`src/rtl/mem_access_sequencer_pkg.sv`:
```
// Shared definitions for the MEM-stage access sequencer and the memory controller:
// state encoding, serial port addresses, bus access codes and status bit positions.
package mem_access_sequencer_pkg;

  typedef enum logic [2:0] {
    ST_IDLE    = 3'd0,
    ST_RAM_ACC = 3'd1,
    ST_POLL_TX = 3'd2,
    ST_TX_WR   = 3'd3,
    ST_POLL_RX = 3'd4,
    ST_RX_RD   = 3'd5,
    ST_DONE    = 3'd6
  } seq_state_e;

  localparam logic [15:0] UART_DATA_ADDR = 16'hBF00;
  localparam logic [15:0] UART_STAT_ADDR = 16'hBF01;

  localparam logic [1:0] ACC_ACTIVE = 2'b01;
  localparam logic [1:0] ACC_IDLE   = 2'b00;

  localparam int TX_READY_BIT = 0;
  localparam int RX_READY_BIT = 1;

  function automatic logic [1:0] acc_code(input logic active);
    return active ? ACC_ACTIVE : ACC_IDLE;
  endfunction

endpackage

```
`src/rtl/mem_access_sequencer_if.sv`:
```
// Bundles the pipeline request/response handshake and the memory controller bus.
// The sequencer uses the slave view; the pipeline/memory environment uses the master view.
interface mem_access_sequencer_if;

  logic        reqValid;
  logic        reqRead;
  logic        reqWrite;
  logic [15:0] reqAddr;
  logic [15:0] reqData;

  logic        stall;
  logic        respValid;
  logic [15:0] respData;
  logic        respErr;

  logic [15:0] address;
  logic [15:0] dataIn;
  logic [1:0]  memRead;
  logic [1:0]  memWrite;
  logic [15:0] dataOut;

  modport slave (
    input  reqValid, reqRead, reqWrite, reqAddr, reqData, dataOut,
    output stall, respValid, respData, respErr, address, dataIn, memRead, memWrite
  );

  modport master (
    output reqValid, reqRead, reqWrite, reqAddr, reqData, dataOut,
    input  stall, respValid, respData, respErr, address, dataIn, memRead, memWrite
  );

endinterface

```
`src/rtl/mem_access_sequencer_poll_timer.sv`:
```
// Counts failed serial status polls and flags the poll that would reach the limit,
// so the sequencer can abort instead of issuing one more poll.
module poll_timer #(
  parameter logic [15:0] LIMIT = 16'd4095
) (
  input  logic clk,
  input  logic rst_n,
  input  logic clear,
  input  logic inc,
  output logic last
);

  logic [15:0] count_q;
  logic [15:0] count_d;

  always_comb begin
    count_d = count_q;
    if (clear) begin
      count_d = '0;
    end else if (inc) begin
      count_d = count_q + 16'd1;
    end
  end

  always_ff @(posedge clk or negedge rst_n) begin
    if (!rst_n) begin
      count_q <= '0;
    end else begin
      count_q <= count_d;
    end
  end

  // Widened compare keeps a limit of 0 or 16'hFFFF from wrapping.
  assign last = ({1'b0, count_q} + 17'd1) >= {1'b0, LIMIT};

endmodule

```
`src/rtl/mem_access_sequencer.sv`:
```
// MEM-stage access sequencer: turns one pipeline access into either a single RAM
// cycle or a polled serial-port transfer, stalling the pipeline until it completes.
module mem_access_sequencer
  import mem_access_sequencer_pkg::*;
#(
  parameter logic [15:0] POLL_LIMIT = 16'd4095,
  parameter logic [15:0] UART_DATA  = UART_DATA_ADDR,
  parameter logic [15:0] UART_STAT  = UART_STAT_ADDR
) (
  input  logic                   CLK,
  input  logic                   RST,
  mem_access_sequencer_if.slave  bus
);

  seq_state_e  state_q, state_d;
  logic [15:0] addr_q, addr_d;
  logic [15:0] data_q, data_d;
  logic        is_read_q, is_read_d;
  logic        err_q, err_d;
  logic [15:0] resp_data_q, resp_data_d;

  logic        poll_clear;
  logic        poll_inc;
  logic        poll_last;

  poll_timer #(
    .LIMIT (POLL_LIMIT)
  ) u_poll_timer (
    .clk   (CLK),
    .rst_n (RST),
    .clear (poll_clear),
    .inc   (poll_inc),
    .last  (poll_last)
  );

  always_comb begin
    state_d     = state_q;
    addr_d      = addr_q;
    data_d      = data_q;
    is_read_d   = is_read_q;
    err_d       = err_q;
    resp_data_d = resp_data_q;
    poll_clear  = 1'b0;
    poll_inc    = 1'b0;

    case (state_q)
      ST_IDLE: begin
        if (bus.reqValid) begin
          addr_d    = bus.reqAddr;
          data_d    = bus.reqData;
          is_read_d = bus.reqRead;
          err_d     = 1'b0;
          // Malformed requests win over address decode and never touch the bus.
          if (bus.reqRead == bus.reqWrite) begin
            err_d   = 1'b1;
            state_d = ST_DONE;
          end else if (bus.reqAddr == UART_DATA) begin
            poll_clear = 1'b1;
            state_d    = bus.reqWrite ? ST_POLL_TX : ST_POLL_RX;
          end else if (bus.reqWrite && (bus.reqAddr == UART_STAT)) begin
            state_d = ST_DONE;
          end else begin
            state_d = ST_RAM_ACC;
          end
        end
      end

      ST_RAM_ACC: begin
        if (is_read_q) begin
          resp_data_d = bus.dataOut;
        end
        state_d = ST_DONE;
      end

      ST_POLL_TX: begin
        if (bus.dataOut[TX_READY_BIT]) begin
          state_d = ST_TX_WR;
        end else if (poll_last) begin
          err_d   = 1'b1;
          state_d = ST_DONE;
        end else begin
          poll_inc = 1'b1;
        end
      end

      ST_TX_WR: begin
        state_d = ST_DONE;
      end

      ST_POLL_RX: begin
        if (bus.dataOut[RX_READY_BIT]) begin
          state_d = ST_RX_RD;
        end else if (poll_last) begin
          err_d   = 1'b1;
          state_d = ST_DONE;
        end else begin
          poll_inc = 1'b1;
        end
      end

      ST_RX_RD: begin
        resp_data_d = bus.dataOut;
        state_d     = ST_DONE;
      end

      ST_DONE: begin
        state_d = ST_IDLE;
      end

      default: begin
        state_d = ST_IDLE;
      end
    endcase
  end

  always_ff @(posedge CLK or negedge RST) begin
    if (!RST) begin
      state_q     <= ST_IDLE;
      addr_q      <= '0;
      data_q      <= '0;
      is_read_q   <= 1'b0;
      err_q       <= 1'b0;
      resp_data_q <= '0;
    end else begin
      state_q     <= state_d;
      addr_q      <= addr_d;
      data_q      <= data_d;
      is_read_q   <= is_read_d;
      err_q       <= err_d;
      resp_data_q <= resp_data_d;
    end
  end

  always_comb begin
    bus.address  = '0;
    bus.dataIn   = '0;
    bus.memRead  = ACC_IDLE;
    bus.memWrite = ACC_IDLE;

    case (state_q)
      ST_RAM_ACC: begin
        bus.address  = addr_q;
        bus.memRead  = acc_code(is_read_q);
        bus.memWrite = acc_code(!is_read_q);
        if (!is_read_q) begin
          bus.dataIn = data_q;
        end
      end
      ST_POLL_TX, ST_POLL_RX: begin
        bus.address = UART_STAT;
        bus.memRead = ACC_ACTIVE;
      end
      ST_TX_WR: begin
        bus.address  = UART_DATA;
        bus.dataIn   = data_q;
        bus.memWrite = ACC_ACTIVE;
      end
      ST_RX_RD: begin
        bus.address = UART_DATA;
        bus.memRead = ACC_ACTIVE;
      end
      default: begin
        bus.address = '0;
      end
    endcase
  end

  // Reset must drop stall at once even if upstream keeps reqValid asserted.
  assign bus.stall = RST && (((state_q == ST_IDLE) && bus.reqValid) ||
                             ((state_q != ST_IDLE) && (state_q != ST_DONE)));

  assign bus.respValid = (state_q == ST_DONE);
  assign bus.respErr   = (state_q == ST_DONE) && err_q;
  assign bus.respData  = resp_data_q;

endmodule
```
`src/flat_wrapper.sv`:
```
// flat-port wrapper written by rule: the top's interface ports become plain ports
module mem_access_sequencer_flat import mem_access_sequencer_pkg::*;
#(
  parameter logic [15:0] POLL_LIMIT = 16'd4095,
  parameter logic [15:0] UART_DATA  = UART_DATA_ADDR,
  parameter logic [15:0] UART_STAT  = UART_STAT_ADDR
)
  (CLK, RST, bus_reqValid, bus_reqRead, bus_reqWrite, bus_reqAddr, bus_reqData, bus_dataOut, bus_stall, bus_respValid, bus_respData, bus_respErr, bus_address, bus_dataIn, bus_memRead, bus_memWrite);
  mem_access_sequencer_if bus_i ();
  input  logic CLK;
  input  logic RST;
  input wire logic [$bits(bus_i.reqValid)-1:0] bus_reqValid;
  input wire logic [$bits(bus_i.reqRead)-1:0] bus_reqRead;
  input wire logic [$bits(bus_i.reqWrite)-1:0] bus_reqWrite;
  input wire logic [$bits(bus_i.reqAddr)-1:0] bus_reqAddr;
  input wire logic [$bits(bus_i.reqData)-1:0] bus_reqData;
  input wire logic [$bits(bus_i.dataOut)-1:0] bus_dataOut;
  output wire logic [$bits(bus_i.stall)-1:0] bus_stall;
  output wire logic [$bits(bus_i.respValid)-1:0] bus_respValid;
  output wire logic [$bits(bus_i.respData)-1:0] bus_respData;
  output wire logic [$bits(bus_i.respErr)-1:0] bus_respErr;
  output wire logic [$bits(bus_i.address)-1:0] bus_address;
  output wire logic [$bits(bus_i.dataIn)-1:0] bus_dataIn;
  output wire logic [$bits(bus_i.memRead)-1:0] bus_memRead;
  output wire logic [$bits(bus_i.memWrite)-1:0] bus_memWrite;
  assign bus_i.reqValid = bus_reqValid;
  assign bus_i.reqRead = bus_reqRead;
  assign bus_i.reqWrite = bus_reqWrite;
  assign bus_i.reqAddr = bus_reqAddr;
  assign bus_i.reqData = bus_reqData;
  assign bus_i.dataOut = bus_dataOut;
  assign bus_stall = bus_i.stall;
  assign bus_respValid = bus_i.respValid;
  assign bus_respData = bus_i.respData;
  assign bus_respErr = bus_i.respErr;
  assign bus_address = bus_i.address;
  assign bus_dataIn = bus_i.dataIn;
  assign bus_memRead = bus_i.memRead;
  assign bus_memWrite = bus_i.memWrite;
  mem_access_sequencer #(.POLL_LIMIT(POLL_LIMIT), .UART_DATA(UART_DATA), .UART_STAT(UART_STAT)) u_core (.CLK(CLK), .RST(RST), .bus(bus_i));
endmodule
```
`config.mk`:
```
export PLATFORM = asap7
export DESIGN_NAME = mem_access_sequencer_flat
export DESIGN_NICKNAME = d
export VERILOG_FILES = /design/src/rtl/mem_access_sequencer_pkg.sv /design/src/rtl/mem_access_sequencer_if.sv /design/src/rtl/mem_access_sequencer_poll_timer.sv /design/src/rtl/mem_access_sequencer.sv /design/src/flat_wrapper.sv
export SDC_FILE = /design/constraint.sdc
export NUM_CORES = 1
export LEC_CHECK = 0
export ABC_AREA = 1
export ABC_CLOCK_PERIOD_IN_PS = 627
export CAP_MARGIN = 40
export CORE_AREA = 1 1 12.7 12.9
export CORNER = WC
export DETAILED_ROUTE_END_ITERATION = 12
export DIE_AREA = 0 0 13.7 13.9
export DONT_BUFFER_PORTS = 1
export PLACE_DENSITY = 0.58
export SLEW_MARGIN = 20
export SYNTH_ARGS = -nofsm -noshare
export SYNTH_HDL_FRONTEND = slang
export SYNTH_SLANG_ARGS = --single-unit
```
`constraint.sdc`:
```
# times in ps, capacitances in fF
create_clock -name CLK -period 627 [get_ports CLK]
set_input_delay 62.7 -clock CLK [delete_from_list [all_inputs] [get_ports CLK]]
set_output_delay 62.7 -clock CLK [all_outputs]
set_load 5 [all_outputs]
```
`asap7_excerpts/config.mk`:
```
# Excerpt of asap7/config.mk
# The design's config.mk overrides what is set with ?=.
export DONT_USE_CELLS          = *x1p*_ASAP7* *xp*_ASAP7*
export DONT_USE_CELLS          += SDF* ICG*
export PLACE_DENSITY ?= 0.60
export MIN_ROUTING_LAYER       ?= M2
export MIN_CLK_ROUTING_LAYER   ?= M4
export MAX_ROUTING_LAYER       ?= M7
```
`asap7_excerpts/tech.lef`:
```
# Excerpt of asap7/lef/asap7_tech_1x_201209.lef
LAYER M1
  TYPE ROUTING ;
  DIRECTION VERTICAL ;
  PITCH 0.036 ;
  WIDTH 0.018 ;
END M1
LAYER M2
  TYPE ROUTING ;
  DIRECTION HORIZONTAL ;
  WIDTH 0.018 ;
  PITCH 0.045 0.036 ;
END M2
LAYER M3
  TYPE ROUTING ;
  DIRECTION VERTICAL ;
  PITCH 0.036 ;
  WIDTH 0.018 ;
END M3
LAYER M4
  TYPE ROUTING ;
  DIRECTION HORIZONTAL ;
  PITCH 0.048 ;
  WIDTH 0.024 ;
END M4
LAYER M5
  TYPE ROUTING ;
  DIRECTION VERTICAL ;
  PITCH 0.048 ;
  WIDTH 0.024 ;
END M5
LAYER M6
  TYPE ROUTING ;
  DIRECTION HORIZONTAL ;
  PITCH 0.064 ;
  WIDTH 0.032 ;
END M6
LAYER M7
  TYPE ROUTING ;
  DIRECTION VERTICAL ;
  PITCH 0.064 ;
  WIDTH 0.032 ;
  TYPE ROUTING ;
  DIRECTION VERTICAL ;
END M7
# Excerpt of asap7/lef/asap7sc7p5t_28_R_1x_220121a.lef
SITE asap7sc7p5t
  CLASS CORE ;
  SIZE 0.054 BY 0.270 ;
END asap7sc7p5t
```
`asap7_excerpts/setRC.tcl`:
```
# Excerpt of asap7/setRC.tcl
# kohm/um and fF/um, for estimates until the routed wires are extracted.
set_layer_rc -layer M2 -resistance 4.62311E-02 -capacitance 1.84542E-01
set_layer_rc -layer M3 -resistance 3.63251E-02 -capacitance 1.53955E-01
set_layer_rc -layer M4 -resistance 2.03083E-02 -capacitance 1.89434E-01
set_layer_rc -layer M5 -resistance 1.93005E-02 -capacitance 1.71593E-01
set_layer_rc -layer M6 -resistance 1.18619E-02 -capacitance 1.76146E-01
set_layer_rc -layer M7 -resistance 1.25311E-02 -capacitance 1.47030E-01
set_wire_rc -signal -resistance 3.23151E-02 -capacitance 1.73323E-01
set_wire_rc -clock -resistance 5.13971E-02 -capacitance 1.44549E-01
```
`asap7_excerpts/cells.lib`:
```
/* An excerpt, not the whole library; the values are those that the flow read. Cells: for some kinds
   of gate, the type with the most instances after synthesis of run 1. It also covers part of the
   worst setup path after layout of run 1. Some of that path's arcs have their delay table, with
   only the index points near the path's slews and loads. Of an arc's conditions, only those that
   set its delay on the path are kept. The other tables are samples, cut to their first index
   points. Units and nominal conditions, the same in each file, are given once. Other cells,
   attributes and tables are omitted. */
/* asap7/lib/NLDM/asap7sc7p5t_AO_RVT_SS_nldm_211120.lib.gz */
library (asap7sc7p5t_AO_RVT_SS_nldm_211120) {
  delay_model : table_lookup;
  capacitive_load_unit (1,ff);
  leakage_power_unit : "1pW";
  time_unit : "1ps";
  voltage_unit : "1V";
  input_threshold_pct_fall : 50;
  input_threshold_pct_rise : 50;
  nom_temperature : 100;
  nom_voltage : 0.63;
  output_threshold_pct_fall : 50;
  output_threshold_pct_rise : 50;
  slew_lower_threshold_pct_fall : 10;
  slew_lower_threshold_pct_rise : 10;
  slew_upper_threshold_pct_fall : 90;
  slew_upper_threshold_pct_rise : 90;
  operating_conditions (PVT_0P63V_100C) {
    process : 1;
    temperature : 100;
    voltage : 0.63;
  }
  lu_table_template (delay_template_7x7_x1) {
    variable_1 : input_net_transition;
    variable_2 : total_output_net_capacitance;
  }
  cell (AO21x1_ASAP7_75t_R) {
    area : 0.08748;
    leakage_power () {
      value : 1595.57;
    }
    pin (Y) {
      direction : output;
      function : "(A1 * A2) + (B)";
      timing () {
        related_pin : "B";
        timing_sense : positive_unate;
        timing_type : combinational;
        when : "(!A1 * A2)";
        cell_rise (delay_template_7x7_x1) {
          index_1 ("10, 20, 40");
          index_2 ("0.72, 1.44");
          values ( \
            "21.4816, 26.4092", \
            "25.0036, 29.9268", \
            "30.6768, 35.6699" \
          );
        }
      }
    }
    pin (A1) {
      direction : input;
      capacitance : 0.514506;
    }
    pin (A2) {
      direction : input;
      capacitance : 0.528252;
    }
    pin (B) {
      direction : input;
      capacitance : 0.529141;
    }
  }
}
/* asap7/lib/NLDM/asap7sc7p5t_INVBUF_RVT_SS_nldm_220122.lib.gz */
library (asap7sc7p5t_INVBUF_RVT_SS_nldm_211120) {
  lu_table_template (delay_template_7x7_x1) {
    variable_1 : input_net_transition;
    variable_2 : total_output_net_capacitance;
  }
  cell (BUFx2_ASAP7_75t_R) {
    area : 0.0729;
    pin (Y) {
      direction : output;
      function : "A";
      timing () {
        related_pin : "A";
        timing_sense : positive_unate;
        timing_type : combinational;
        cell_rise (delay_template_7x7_x1) {
          index_1 ("10, 20");
          index_2 ("11.52, 23.04");
          values ( \
            "59.9505, 96.839", \
            "63.53, 100.531" \
          );
        }
      }
    }
    pin (A) {
      direction : input;
      capacitance : 0.5065;
    }
  }
  cell (INVx1_ASAP7_75t_R) {
    area : 0.04374;
    leakage_power () {
      value : 707.158;
    }
    pin (Y) {
      direction : output;
      function : "!A";
      timing () {
        related_pin : "A";
        timing_sense : negative_unate;
        timing_type : combinational;
        cell_rise (delay_template_7x7_x1) {
          index_1 ("40, 80");
          index_2 ("0.72, 1.44, 2.88, 5.76");
          values ( \
            "20.1677, 26.8262, 36.9058, 55.3468", \
            "26.7299, 36.0015, 49.924, 70.5385" \
          );
        }
      }
    }
    pin (A) {
      direction : input;
      capacitance : 0.578766;
    }
  }
}
/* asap7/lib/NLDM/asap7sc7p5t_SEQ_RVT_SS_nldm_220123.lib */
library (asap7sc7p5t_SEQ_RVT_SS_nldm_220123) {
  power_lut_template (passive_power_template_7x1) {
    variable_1 : input_transition_time;
  }
  cell (DFFASRHQNx1_ASAP7_75t_R) {
    area : 0.37908;
    leakage_power () {
      value : 4004.39;
    }
    pin (QN) {
      direction : output;
      function : "IQN";
    }
    pin (CLK) {
      direction : input;
      capacitance : 0.433982;
      internal_power () {
        when : "(!D * !RESETN * !SETN * !QN)";
        rise_power (passive_power_template_7x1) {
          index_1 ("5, 10");
          values ( \
            "0.212268, 0.210696" \
          );
        }
      }
    }
    pin (D) {
      direction : input;
      capacitance : 0.527811;
    }
    pin (RESETN) {
      direction : input;
      capacitance : 0.704025;
    }
    pin (SETN) {
      direction : input;
      capacitance : 1.02641;
    }
    ff (IQN,IQNN) {
      clear : "!SETN";
      clocked_on : "CLK";
      next_state : "!D";
      preset : "!RESETN";
    }
  }
}
/* asap7/lib/NLDM/asap7sc7p5t_SIMPLE_RVT_SS_nldm_211120.lib.gz */
library (asap7sc7p5t_SIMPLE_RVT_SS_nldm_211120) {
  lu_table_template (delay_template_7x7_x1) {
    variable_1 : input_net_transition;
    variable_2 : total_output_net_capacitance;
  }
  power_lut_template (power_template_7x7_x1) {
    variable_1 : input_transition_time;
    variable_2 : total_output_net_capacitance;
  }
  cell (NOR2x1_ASAP7_75t_R) {
    area : 0.08748;
    leakage_power () {
      value : 1352.53;
    }
    pin (Y) {
      direction : output;
      function : "(!A * !B)";
      timing () {
        related_pin : "B";
        timing_sense : negative_unate;
        timing_type : combinational;
        cell_fall (delay_template_7x7_x1) {
          index_1 ("40, 80, 160");
          index_2 ("1.44, 2.88, 5.76");
          values ( \
            "25.8017, 33.9297, 48.0459", \
            "35.2207, 46.3748, 63.4005", \
            "48.4326, 64.1508, 87.6635" \
          );
        }
      }
      internal_power () {
        related_pin : "B";
        rise_power (power_template_7x7_x1) {
          index_1 ("5, 10, 20");
          index_2 ("0.72, 1.44, 2.88");
          values ( \
            "0.179063, 0.181669, 0.1831", \
            "0.174262, 0.177388, 0.180003", \
            "0.170389, 0.172932, 0.176836" \
          );
        }
      }
    }
    pin (A) {
      direction : input;
      capacitance : 0.940205;
    }
    pin (B) {
      direction : input;
      capacitance : 0.955654;
    }
  }
}
```
======== Cells and area after synthesis of run 1, for the excerpt's cell types ========
cells by type
  library cell      number  area of all instances (um^2)
  NOR2x1            83      7.261
  INVx1             72      3.149
  DFFASRHQNx1       69      26.157
  AO21x1            61      5.336
  BUFx2             17      1.239
  other types (29)  144     16.432
  total             446     59.574

======== Slew, load and delay along the final worst setup path of run 1 ========
With extracted wires. A load is pins plus wire; the timer also models wire resistance, so a delay can differ from the table's value at that load.
launch
  kind .................................... reg-to-output
  clock arrival at the launching flip-flop .. 90.6 ps
arc by arc
  library cell  pins       edges         input wire delay (ps)  input slew (ps)  load (fF)  arc delay (ps)
  DFFASRHQNx1   CLK -> QN  rise -> fall  0.0                    32.7             4.39       124.3
  INVx1         A -> Y     fall -> rise  0.4                    77.5             4.66       61.6
  NOR2x1        B -> Y     rise -> fall  0.4                    84.1             1.86       39.1
  INVx1         A -> Y     fall -> rise  0.1                    48.5             0.64       20.8
  AO21x1        B -> Y     rise -> rise  0.1                    23.8             0.61       25.3
  BUFx2         A -> Y     rise -> rise  0.0                    16.4             18.36      82.4
  NOR2x1        B -> Y     rise -> fall  2.6                    143.7            5.57       80.6
end of the path
  arrival ................................. 529.3 ps
  required time ........................... 564.3 ps
  slack ................................... 35.0 ps

==> metrics, run 1 <==
Final Max Slew Viols 0; Flop pwr share 35.2%; Critical Path Source Type register; Cell Int Power approximately 280 uW; die width approximately 14 um; r2r endpoint u_core.u_poll_timer.count_q[2]; Hold Fails Final Rpt 0; M3 Wirelength 551 um; placed cells slightly below 600; global-route M2 utilization 16.77%; peak supply drop 3.356 mV; minimum clock period after layout between 500 and 600 ps; Die Span Y 13.90 um; final setup vio count 0; crit path DAT approximately 530 ps; clock slew at the register clock pins of the worst setup and hold paths 34 ps; r2r setup slk roughly 90 ps; number of synthesis warnings 1; final core occ a little over half; Slew HR 29.02%; unrepaired setup endpoints after global routing yes; Pleak ~0.7 uW; synth unique cells 34; Site Rows 43; M2 Wirelength roughly 440 um; H-tree lvl count 3; Worst Setup SP u_core.state_q[2]; WS Path Type register to primary output; GRT Max-Usage Layer M2; status completed; Pwr per Cell Area just under 7000 mW/mm2; worst-path fanout max 17; pin slew with the least headroom to its limit around 230 ps; cell taking the most area after synthesis DFFASRHQNx1; Routed WL per cell 1.702 um; most frequent cells in the layout BUFx2, NOR2x1, INVx1, DFFASRHQNx1, TIEHIx1; fmax between 1500 and 2000 MHz; Worst Skew about 6.6 ps; total global routing track utilization between 7 and 8%; synth top area cells DFFASRHQNx1, NOR2x1, AO21x1, INVx1, NAND2x1; number of buffers created by CTS 9; M4 Routed Length about 100 um; Mapped Area 59.57 um2; IO Pins about 110; RD Place Congestion 0.5244; vias in the first global route between 4000 and 5000; Critical R2R Launch u_core.u_poll_timer.count_q[1]; CTS tree done; starting density of the core ~44%; CTS Root Cell BUFx4; DRC 0; Min-Delay Path Class input port to asynchronous set/reset pin; GRT overflow 0; ANT nets after route 0; post-synthesis sequential area ratio 43.91%; vias per cell between 6 and 7; CTS Buffer Depth 2; First-pass DRT Iterations 4; M3 GRT Util around 15%; Max-cap violations 0; First DRT Iteration DRCs 106; Nets approximately 650; largest net degree at the start of global routing 70; M4 Resource Use GR ~2.9%; clock latency on the worst-skew pair about 93 ps; R2R cell count 11; final WL between 1000 and 1500 um; diode count 0; DIE AREA about 190 um2; CTS sink cnt 69; CORE AREA 135.4 um2; Area growth, synth to finish 20.17%; Post-Layout Cell Count between 600 and 700; NetSw ~210 uW; Clock power frac 14.7%; CP Data Required Time between 500 and 600 ps; Post-DP HPWL 817.1 um; commonest non-fill, non-tap cell in the layout BUFx2; IO Port Bufs 0; Seq cells post-synth slightly below 70; global-route wire length before repair roughly 1900 um; share of the synthesized area in the top cell type 43.91%; vias 4190; syn_area_per_cell 0.1336 um2; share of post-route cells with drive strength above 1 27.55%; sw frac between 40% and 50%; Worst setup EP type primary output; post-CTS setup buffer count 0; Mapped Cells about 450; logic gate share of total power about half; Tcrit/Tclk final 94.42%
per-stage QoR:
stage / setup TNS, ps / power, uW / hold WS [ps] / setup WS [ps] / cell area [um2]
floorplan: 0 / 368.9 / 34.45 / 136.7 / 62.59
global placement: 0 / 382.3 / 38.64 / 94.82 / 63.63
detailed placement: 0 / 382.9 / 38.81 / 85.40 / 63.63
CTS: 0 / 491.6 / 4.139 / 28.36 / 71.59
global route: -1.098 / 509.0 / 2.496 / -0.6293 / 71.59
finish: 0 / 489.3 / 7.210 / 34.96 / 71.59
cells in the mapped netlist:
cell type	n
AO21x1	61
XOR2x2	4
NAND2x2	7
BUFx6f	2
NAND3x2	2
INVx2	3
BUFx3	2
NOR3x2	1
OA211x2	1
BUFx2	17
INVx4	1
DFFASRHQNx1	69
TIEHIx1	1
AND4x1	7
XNOR2x2	1
OA21x2	3
NOR3x1	2
INVx3	1
INVx1	72
AND4x2	1
AND5x1	1
OAI21x1	14
NAND3x1	4
NAND2x1	21
NOR2x1	83
TIELOx1	1
AOI21x1	13
AND2x2	18
AO22x1	1
BUFx12f	1
AND3x1	16
NOR2x2	12
BUFx4f	1
AND2x4	2
metal layers:
layer / vias to the layer above / share of wire [%]
M7: - / 0
M6: 0 / 0
M5: 0 / 6.0
M4: 77 / 8.9
M3: 244 / 47
M2: 2269 / 38
M1: 1600 / -
layout make-up:
type                            instances  area, um2
Timing Repair Buffer                   91      6.823
Inverter                               77      3.499
Clock inverter                          4     0.3645
Tie cell                               71      3.106
Tap cell                               86      2.508
Fill cell                             730      63.83
Multi-Input combinational cell        275      27.76
Sequential cell                        69      26.16
Clock buffer                           12      1.371
how the worst max path moves through the flow:
stage                                                end  slack [ps]
final                                     bus_dataIn[15]          35
after global routing                      bus_dataIn[14]        -0.6
after CTS                                 bus_dataIn[15]          28
after detailed placement  u_core.u_poll_timer.count_q[2]          85
after global placement    u_core.u_poll_timer.count_q[2]          95
after floorplan           u_core.u_poll_timer.count_q[2]         137
critical path, cell delays in order, from the launching register on:
cell and delay (ps):
DFFASRHQNx1 124, INVx1 62, NOR2x1 39, INVx1 21, AO21x1 25, BUFx2 82, NOR2x1 81
repair_timing:
item	4_1_cts	5_1_grt
hold buffers	84	0
endpoints found under the setup margin	0	2
hold endpoints to repair	117	0
logic make-up (layout without fill, tap and decap cells):
family | count (synthesis) | in the layout | share of synthesized area, %
DFF | 69 | 69 | 43.91
xor gates and xnor gates | 5 | 5 | 1.346
and+or+nand+nor | 177 | 177 | 30.08
AOI/OAI and AO/OA | 93 | 93 | 15.17
buffers and inverters | 100 | 184 | 9.349
other | 2 | 71 | 0.1468
power by group through the flow:
stage / clock (uW) / sequential (uW) / combinational, uW
2_1_floorplan: 0 / 171 / 198
3_3_place_gp: 0 / 174 / 208
3_5_place_dp: 0 / 175 / 208
4_1_cts: 73.6 / 172 / 246
5_1_grt: 76.3 / 175 / 258
6_report: 71.8 / 172 / 245
state kept, by name, indices dropped and copies added (netlist names):
register and count:
u_core.is_read_q 1, u_core.addr_q 16, u_core.err_q 1, u_core.u_poll_timer.count_q 16, u_core.data_q 16, u_core.state_q 3, u_core.bus.respData 16
Note: power is estimated with default switching activity, not from simulation.
==> run 2: changes to the inputs <==
--- a/config.mk
+++ b/config.mk
@@ -8,12 +8,11 @@
 export ABC_AREA = 1
 export ABC_CLOCK_PERIOD_IN_PS = 627
 export CAP_MARGIN = 40
-export CORE_AREA = 1 1 12.7 12.9
+export CORE_AREA = 1 1 14.2 14.4
 export CORNER = WC
 export DETAILED_ROUTE_END_ITERATION = 12
-export DIE_AREA = 0 0 13.7 13.9
+export DIE_AREA = 0 0 15.2 15.4
 export DONT_BUFFER_PORTS = 1
-export PLACE_DENSITY = 0.58
 export SLEW_MARGIN = 20
 export SYNTH_ARGS = -nofsm -noshare
 export SYNTH_HDL_FRONTEND = slang
==> run 2 against run 1 <==
  * Final area up 2.2%
  * Via count up 0.21%
  * Combinational power up 3%
  * Register-to-register slack worse by 5 ps
  * Sequential power about the same
  * Final cell count up 3.8%
  * Power up 3.3%
  * First-iteration DRC count down 23%
  * Sequential cell count unchanged
  * Largest cell class unchanged
  * Largest power group unchanged
==> metrics, run 2 (same netlist as run 1, synthesis figures left out) <==
Pwr per Cell Area 6906 mW/mm2; placed cells roughly 600; worst-path fanout max 17; CORE AREA between 150 and 200 um2; pin slew with the least headroom to its limit ~230 ps; diode count 0; most frequent cells in the layout BUFx2, NOR2x1, INVx1, DFFASRHQNx1, TIEHIx1; share of post-route cells with drive strength above 1 29.20%; Layout fillers about 860; Tcrit/Tclk final a little over nine tenths; Post-DP HPWL ~880 um; Post-Layout Cell Count approximately 710; Routed WL per cell 1.750 um; CTS tree done; ANT nets after route 0; Hold Crit Endpoint u_core.err_q; WS Path Type register to primary output; Hold Buf Count CTS 95; r2r endpoint u_core.u_poll_timer.count_q[2]; Slew HR between 20% and 30%; DIE AREA 234.1 um2; CTS Root Cell BUFx4; clock latency on the worst-skew pair 93 ps; peak supply drop ~1.3 mV; H-tree lvl count 3; vias in the first global route 4180; Critical Path Source Type register; min-delay src bus_reqValid; Worst setup EP type primary output; GRT overflow 0; Hold Slack 3.168 ps; Critical R2R Launch u_core.u_poll_timer.count_q[5]; Min-Delay Path Class input port to register; Worst Skew between 5 and 6 ps; vias 4199; clock slew at the register clock pins of the worst setup and hold paths 36 ps; final setup vio count 0; Nets between 600 and 700; Site Rows 49; r2r setup slk around 84 ps; RD Place Congestion 0.5355; final setup TNS 0 ps; Final Max Slew Viols 0; Die Span Y ~15 um; hold path depth 3; commonest non-fill, non-tap cell in the layout BUFx2; global-route wire length before repair around 2100 um; First DRT Iteration DRCs 82; Overall Power 505.4 uW; R2R cell count 11; crit path DAT 533 ps; minimum clock period after layout about 600 ps; unrepaired setup endpoints after global routing no; number of buffers created by CTS 9; CP Data Required Time between 500 and 600 ps; IO Pins between 100 and 150; DRC 0; post-CTS setup buffer count 0; Pleak approximately 0.74 uW; status completed; Hold Fails Final Rpt 0; die width between 15 and 20 um; CTS sink cnt just under 70; IO Port Bufs 0; vias per cell slightly below 6; Area growth, synth to finish 22.86%; CTS Buffer Depth 2; largest net degree at the start of global routing 70; fmax 1679 MHz; total global routing track utilization 6.831%; Max-cap violations 0; First-pass DRT Iterations 4; starting density of the core around a third; final WL between 1000 and 1500 um
## run 2: cell types whose count changed in the layout (fill, tap and decap cells not counted)
cell and delta:
BUFx2 +13, INVx5 -2, BUFx10 +1, BUFx8 +1, INVx3 -1, INVx4 +1, INVx6 +1
## run 2: worst max-delay path, cell delays in order, from the launching register on
cell and delay, ps:
DFFASRHQNx1 125, INVx1 62, NOR2x1 39, INVx1 20, AO21x1 25, BUFx2 83
NOR2x1 81
## run 2: worst max path at each step
stage                                               from                        endpoint  slack, ps  depth (start not counted)
final                                  u_core.state_q[2]                   bus_dataIn[4]         31                          6
after detailed placement  u_core.u_poll_timer.count_q[5]  u_core.u_poll_timer.count_q[2]         85                         11
after global routing                   u_core.state_q[2]                   bus_dataIn[1]          2                          6
after global placement    u_core.u_poll_timer.count_q[5]  u_core.u_poll_timer.count_q[2]         95                         11
after CTS                              u_core.state_q[2]                   bus_dataIn[5]         27                          6
after floorplan           u_core.u_poll_timer.count_q[4]  u_core.u_poll_timer.count_q[2]        137                         11
## run 2: final cells by class
| type | instances | area (um2) | share of cell area, % |
|---|---|---|---|
| tie | 71 | 3.106 | 4.243 |
| timing repair buffer | 105 | 7.844 | 10.72 |
| tap | 98 | 2.858 | 3.904 |
| clock buffer | 13 | 1.677 | 2.291 |
| multi-input combinational | 275 | 27.76 | 37.93 |
| sequential | 69 | 26.16 | 35.74 |
| clock inverter | 3 | 0.2916 | 0.3984 |
| inverter | 77 | 3.499 | 4.781 |
## run 2: metal layers
| layer | up-vias | GRT usage, % | routed length [um] |
|---|---|---|---|
| M6 | 0 | 0 | 0 |
| M3 | 234 | 13.41 | 604 |
| M4 | 58 | 3.275 | 129 |
| M5 | 0 | 2.215 | 56 |
| M2 | 2279 | 14.67 | 453 |
| M1 | 1628 | - | - |
| M7 | - | 0 | 0 |
## run 2: power breakdown
group | internal [uW] | switching [uW] | total, uW
clock | 41.2 | 38.9 | 80.1
combinational | 102 | 151 | 253
sequential | 148 | 24.5 | 172
total | 291 | 214 | 505
## run 2: per-stage QoR
stage / utilization [%] / setup slack [ps] / area [um2]
after CTS: 42.03 / 26.62 / 72.97
final: 42.16 / 31.24 / 73.19
after floorplan: - / 136.7 / 62.59
after global placement: 36.85 / 95.13 / 63.98
after global routing: 42.16 / 2.297 / 73.19
after detailed placement: 36.85 / 85.16 / 63.98
==> run 3: changes to the inputs <==
--- a/config.mk
+++ b/config.mk
@@ -13,6 +13,8 @@
 export DETAILED_ROUTE_END_ITERATION = 12
 export DIE_AREA = 0 0 15.2 15.4
 export DONT_BUFFER_PORTS = 1
+export GPL_TIMING_DRIVEN = 0
+export SKIP_LAST_GASP = 1
 export SLEW_MARGIN = 20
 export SYNTH_ARGS = -nofsm -noshare
 export SYNTH_HDL_FRONTEND = slang
==> run 3 against run 2 <==
  * Register-to-register slack improved by 20 ps
  * Power decreased by 0.16%
  * Clock skew increased by 0.30 ps
  * Via count decreased by 0.33%
  * Sequential share of layout area decreased by 0.19 points
  * Sequential power about the same
  * Combinational power about the same
  * First-iteration DRC count decreased by 54%
  * Die area unchanged
  * Non-clock buffer count increased by 1
  * Sequential cell count unchanged
  * Utilization increased by 0.23 points
==> metrics, run 3 (same netlist as run 1, synthesis figures left out) <==
Critical R2R Launch u_core.u_poll_timer.count_q[0]; Worst setup EP type primary output; status completed; Pwr per Cell Area between 6000 and 7000 mW/mm2; final setup vio count 0; final setup TNS 0 ps; ANT nets after route 0; Critical Path Source Type register; CTS Buffer Depth 2; diode count 0; Routed WL per cell 1.802 um; WS Path Type register to primary output; minimum clock period after layout 591.2 ps; Site Rows between 40 and 50; GRT overflow 0; starting density of the core about a third; M3 Wirelength around 630 um; pin slew with the least headroom to its limit between 100 and 150 ps; RD Place Congestion 0.5446; First-pass DRT Iterations 3; DIE AREA 234.1 um2; Worst Skew around 6 ps; M2 Wirelength ~490 um; worst-path fanout max 10; post-CTS setup buffer count 0; register area roughly 26 um2; CTS sink cnt between 60 and 70; Pleak between 0.7 and 0.8 uW; most frequent cells in the layout BUFx2, NOR2x1, INVx1, DFFASRHQNx1, TIEHIx1; Layout fillers around 890; share of post-route cells with drive strength above 1 slightly below 30%; Tcrit/Tclk final 94.29%; unrepaired setup endpoints after global routing no; vias in the first global route 4140; min-delay src bus_reqAddr[6]; largest net degree at the start of global routing 70; vias 4185; final core occ ~42%; IO Pins ~110; DRC 0; r2r setup slk 104 ps; CTS Root Cell BUFx4; die width between 15 and 20 um; vias per cell ~6; pre-CTS setup slack 106.4 ps; global-route wire length before repair slightly above 2000 um; M4 Routed Length about 110 um; IO Port Bufs 0; Min-Delay Path Class input port to register; CP Data Required Time between 500 and 600 ps; Worst Setup SP u_core.state_q[2]; Slew HR 54.68%; total global routing track utilization a little under 7%; Hold Slack about 12 ps; crit path DAT between 500 and 600 ps; Hold Crit Endpoint u_core.addr_q[6]; CORE AREA between 150 and 200 um2; Final Max Slew Viols 0; Die Span Y 15.40 um; Hold Fails Final Rpt 0; Post-DP HPWL 921.9 um; clock slew at the register clock pins of the worst setup and hold paths 35 ps; First DRT Iteration DRCs 38; r2r endpoint u_core.u_poll_timer.count_q[4]; peak supply drop 1.603 mV; Area growth, synth to finish 23.52%; Final WS setup around 36 ps; hold path depth 3; Overall Power around 500 uW; clock latency on the worst-skew pair approximately 92 ps; Multi-input gate area about 28 um2; number of buffers created by CTS 9; commonest non-fill, non-tap cell in the layout BUFx2; fmax around 1700 MHz; R2R cell count 10; H-tree lvl count 3; Nets ~660; Max-cap violations 0; final WL approximately 1300 um; CTS tree done
run 3: cell count changes in the layout (fill, tap and decap cells not counted), sizes merged:
cell	before	now
BUF	118	119
run 3: power breakdown:
| part | total [uW] | internal, uW | switching (uW) |
|---|---|---|---|
| Clock | 79.7 | 41.3 | 38.4 |
| Combinational | 254 | 101 | 153 |
| Sequential | 171 | 148 | 23.3 |
run 3: what timing repair did:
action,in CTS,in global routing
setup endpoints to repair,0,10
endpoints found under the hold margin,116,4
hold buffers,80,3
run 3: worst max-delay path by stage:
stage                                     end  slack, ps  depth (start not counted)
2_1_floorplan  u_core.u_poll_timer.count_q[2]        137                         11
3_3_place_gp   u_core.u_poll_timer.count_q[1]        110                         11
3_5_place_dp   u_core.u_poll_timer.count_q[1]        106                         11
4_1_cts                         bus_dataIn[7]          1                          7
5_1_grt                         bus_dataIn[7]          6                          7
6_report                       bus_dataIn[13]         36                          7
run 3: area by class of cell:
class	count	share of cell area (%)
tie cells	71	4.220
clock buffers	13	2.279
well taps	98	3.883
clock inverters	3	0.3963
flip-flops and latches	69	35.55
plain buffers	23	2.833
repair buffers	83	8.361
inverters	77	4.755
multi-input cells	275	37.73
run 3: worst max-delay path, stage by stage, from the launching register on:
cell         delay (ps)
DFFASRHQNx1         129
INVx2                44
NOR2x1               32
INVx1                17
AO21x1               25
BUFx2                52
BUFx2                74
NOR2x1               62
run 3: per-stage QoR:
step | instances | area (um2)
finish | 712 | 73.59
global route | 712 | 73.59
detailed placement | 613 | 65.45
CTS | 709 | 73.35
floorplan | 515 | 62.59
global placement | 613 | 65.45
run 3: per-layer routing:
metal	track usage [%]	vias up	share of wire, %
M1	-	1630	-
M2	14.89	2269	38
M3	13.81	222	49
M4	2.782	64	8.4
M5	2.473	0	4.1
M6	0	0	0
M7	0	-	0
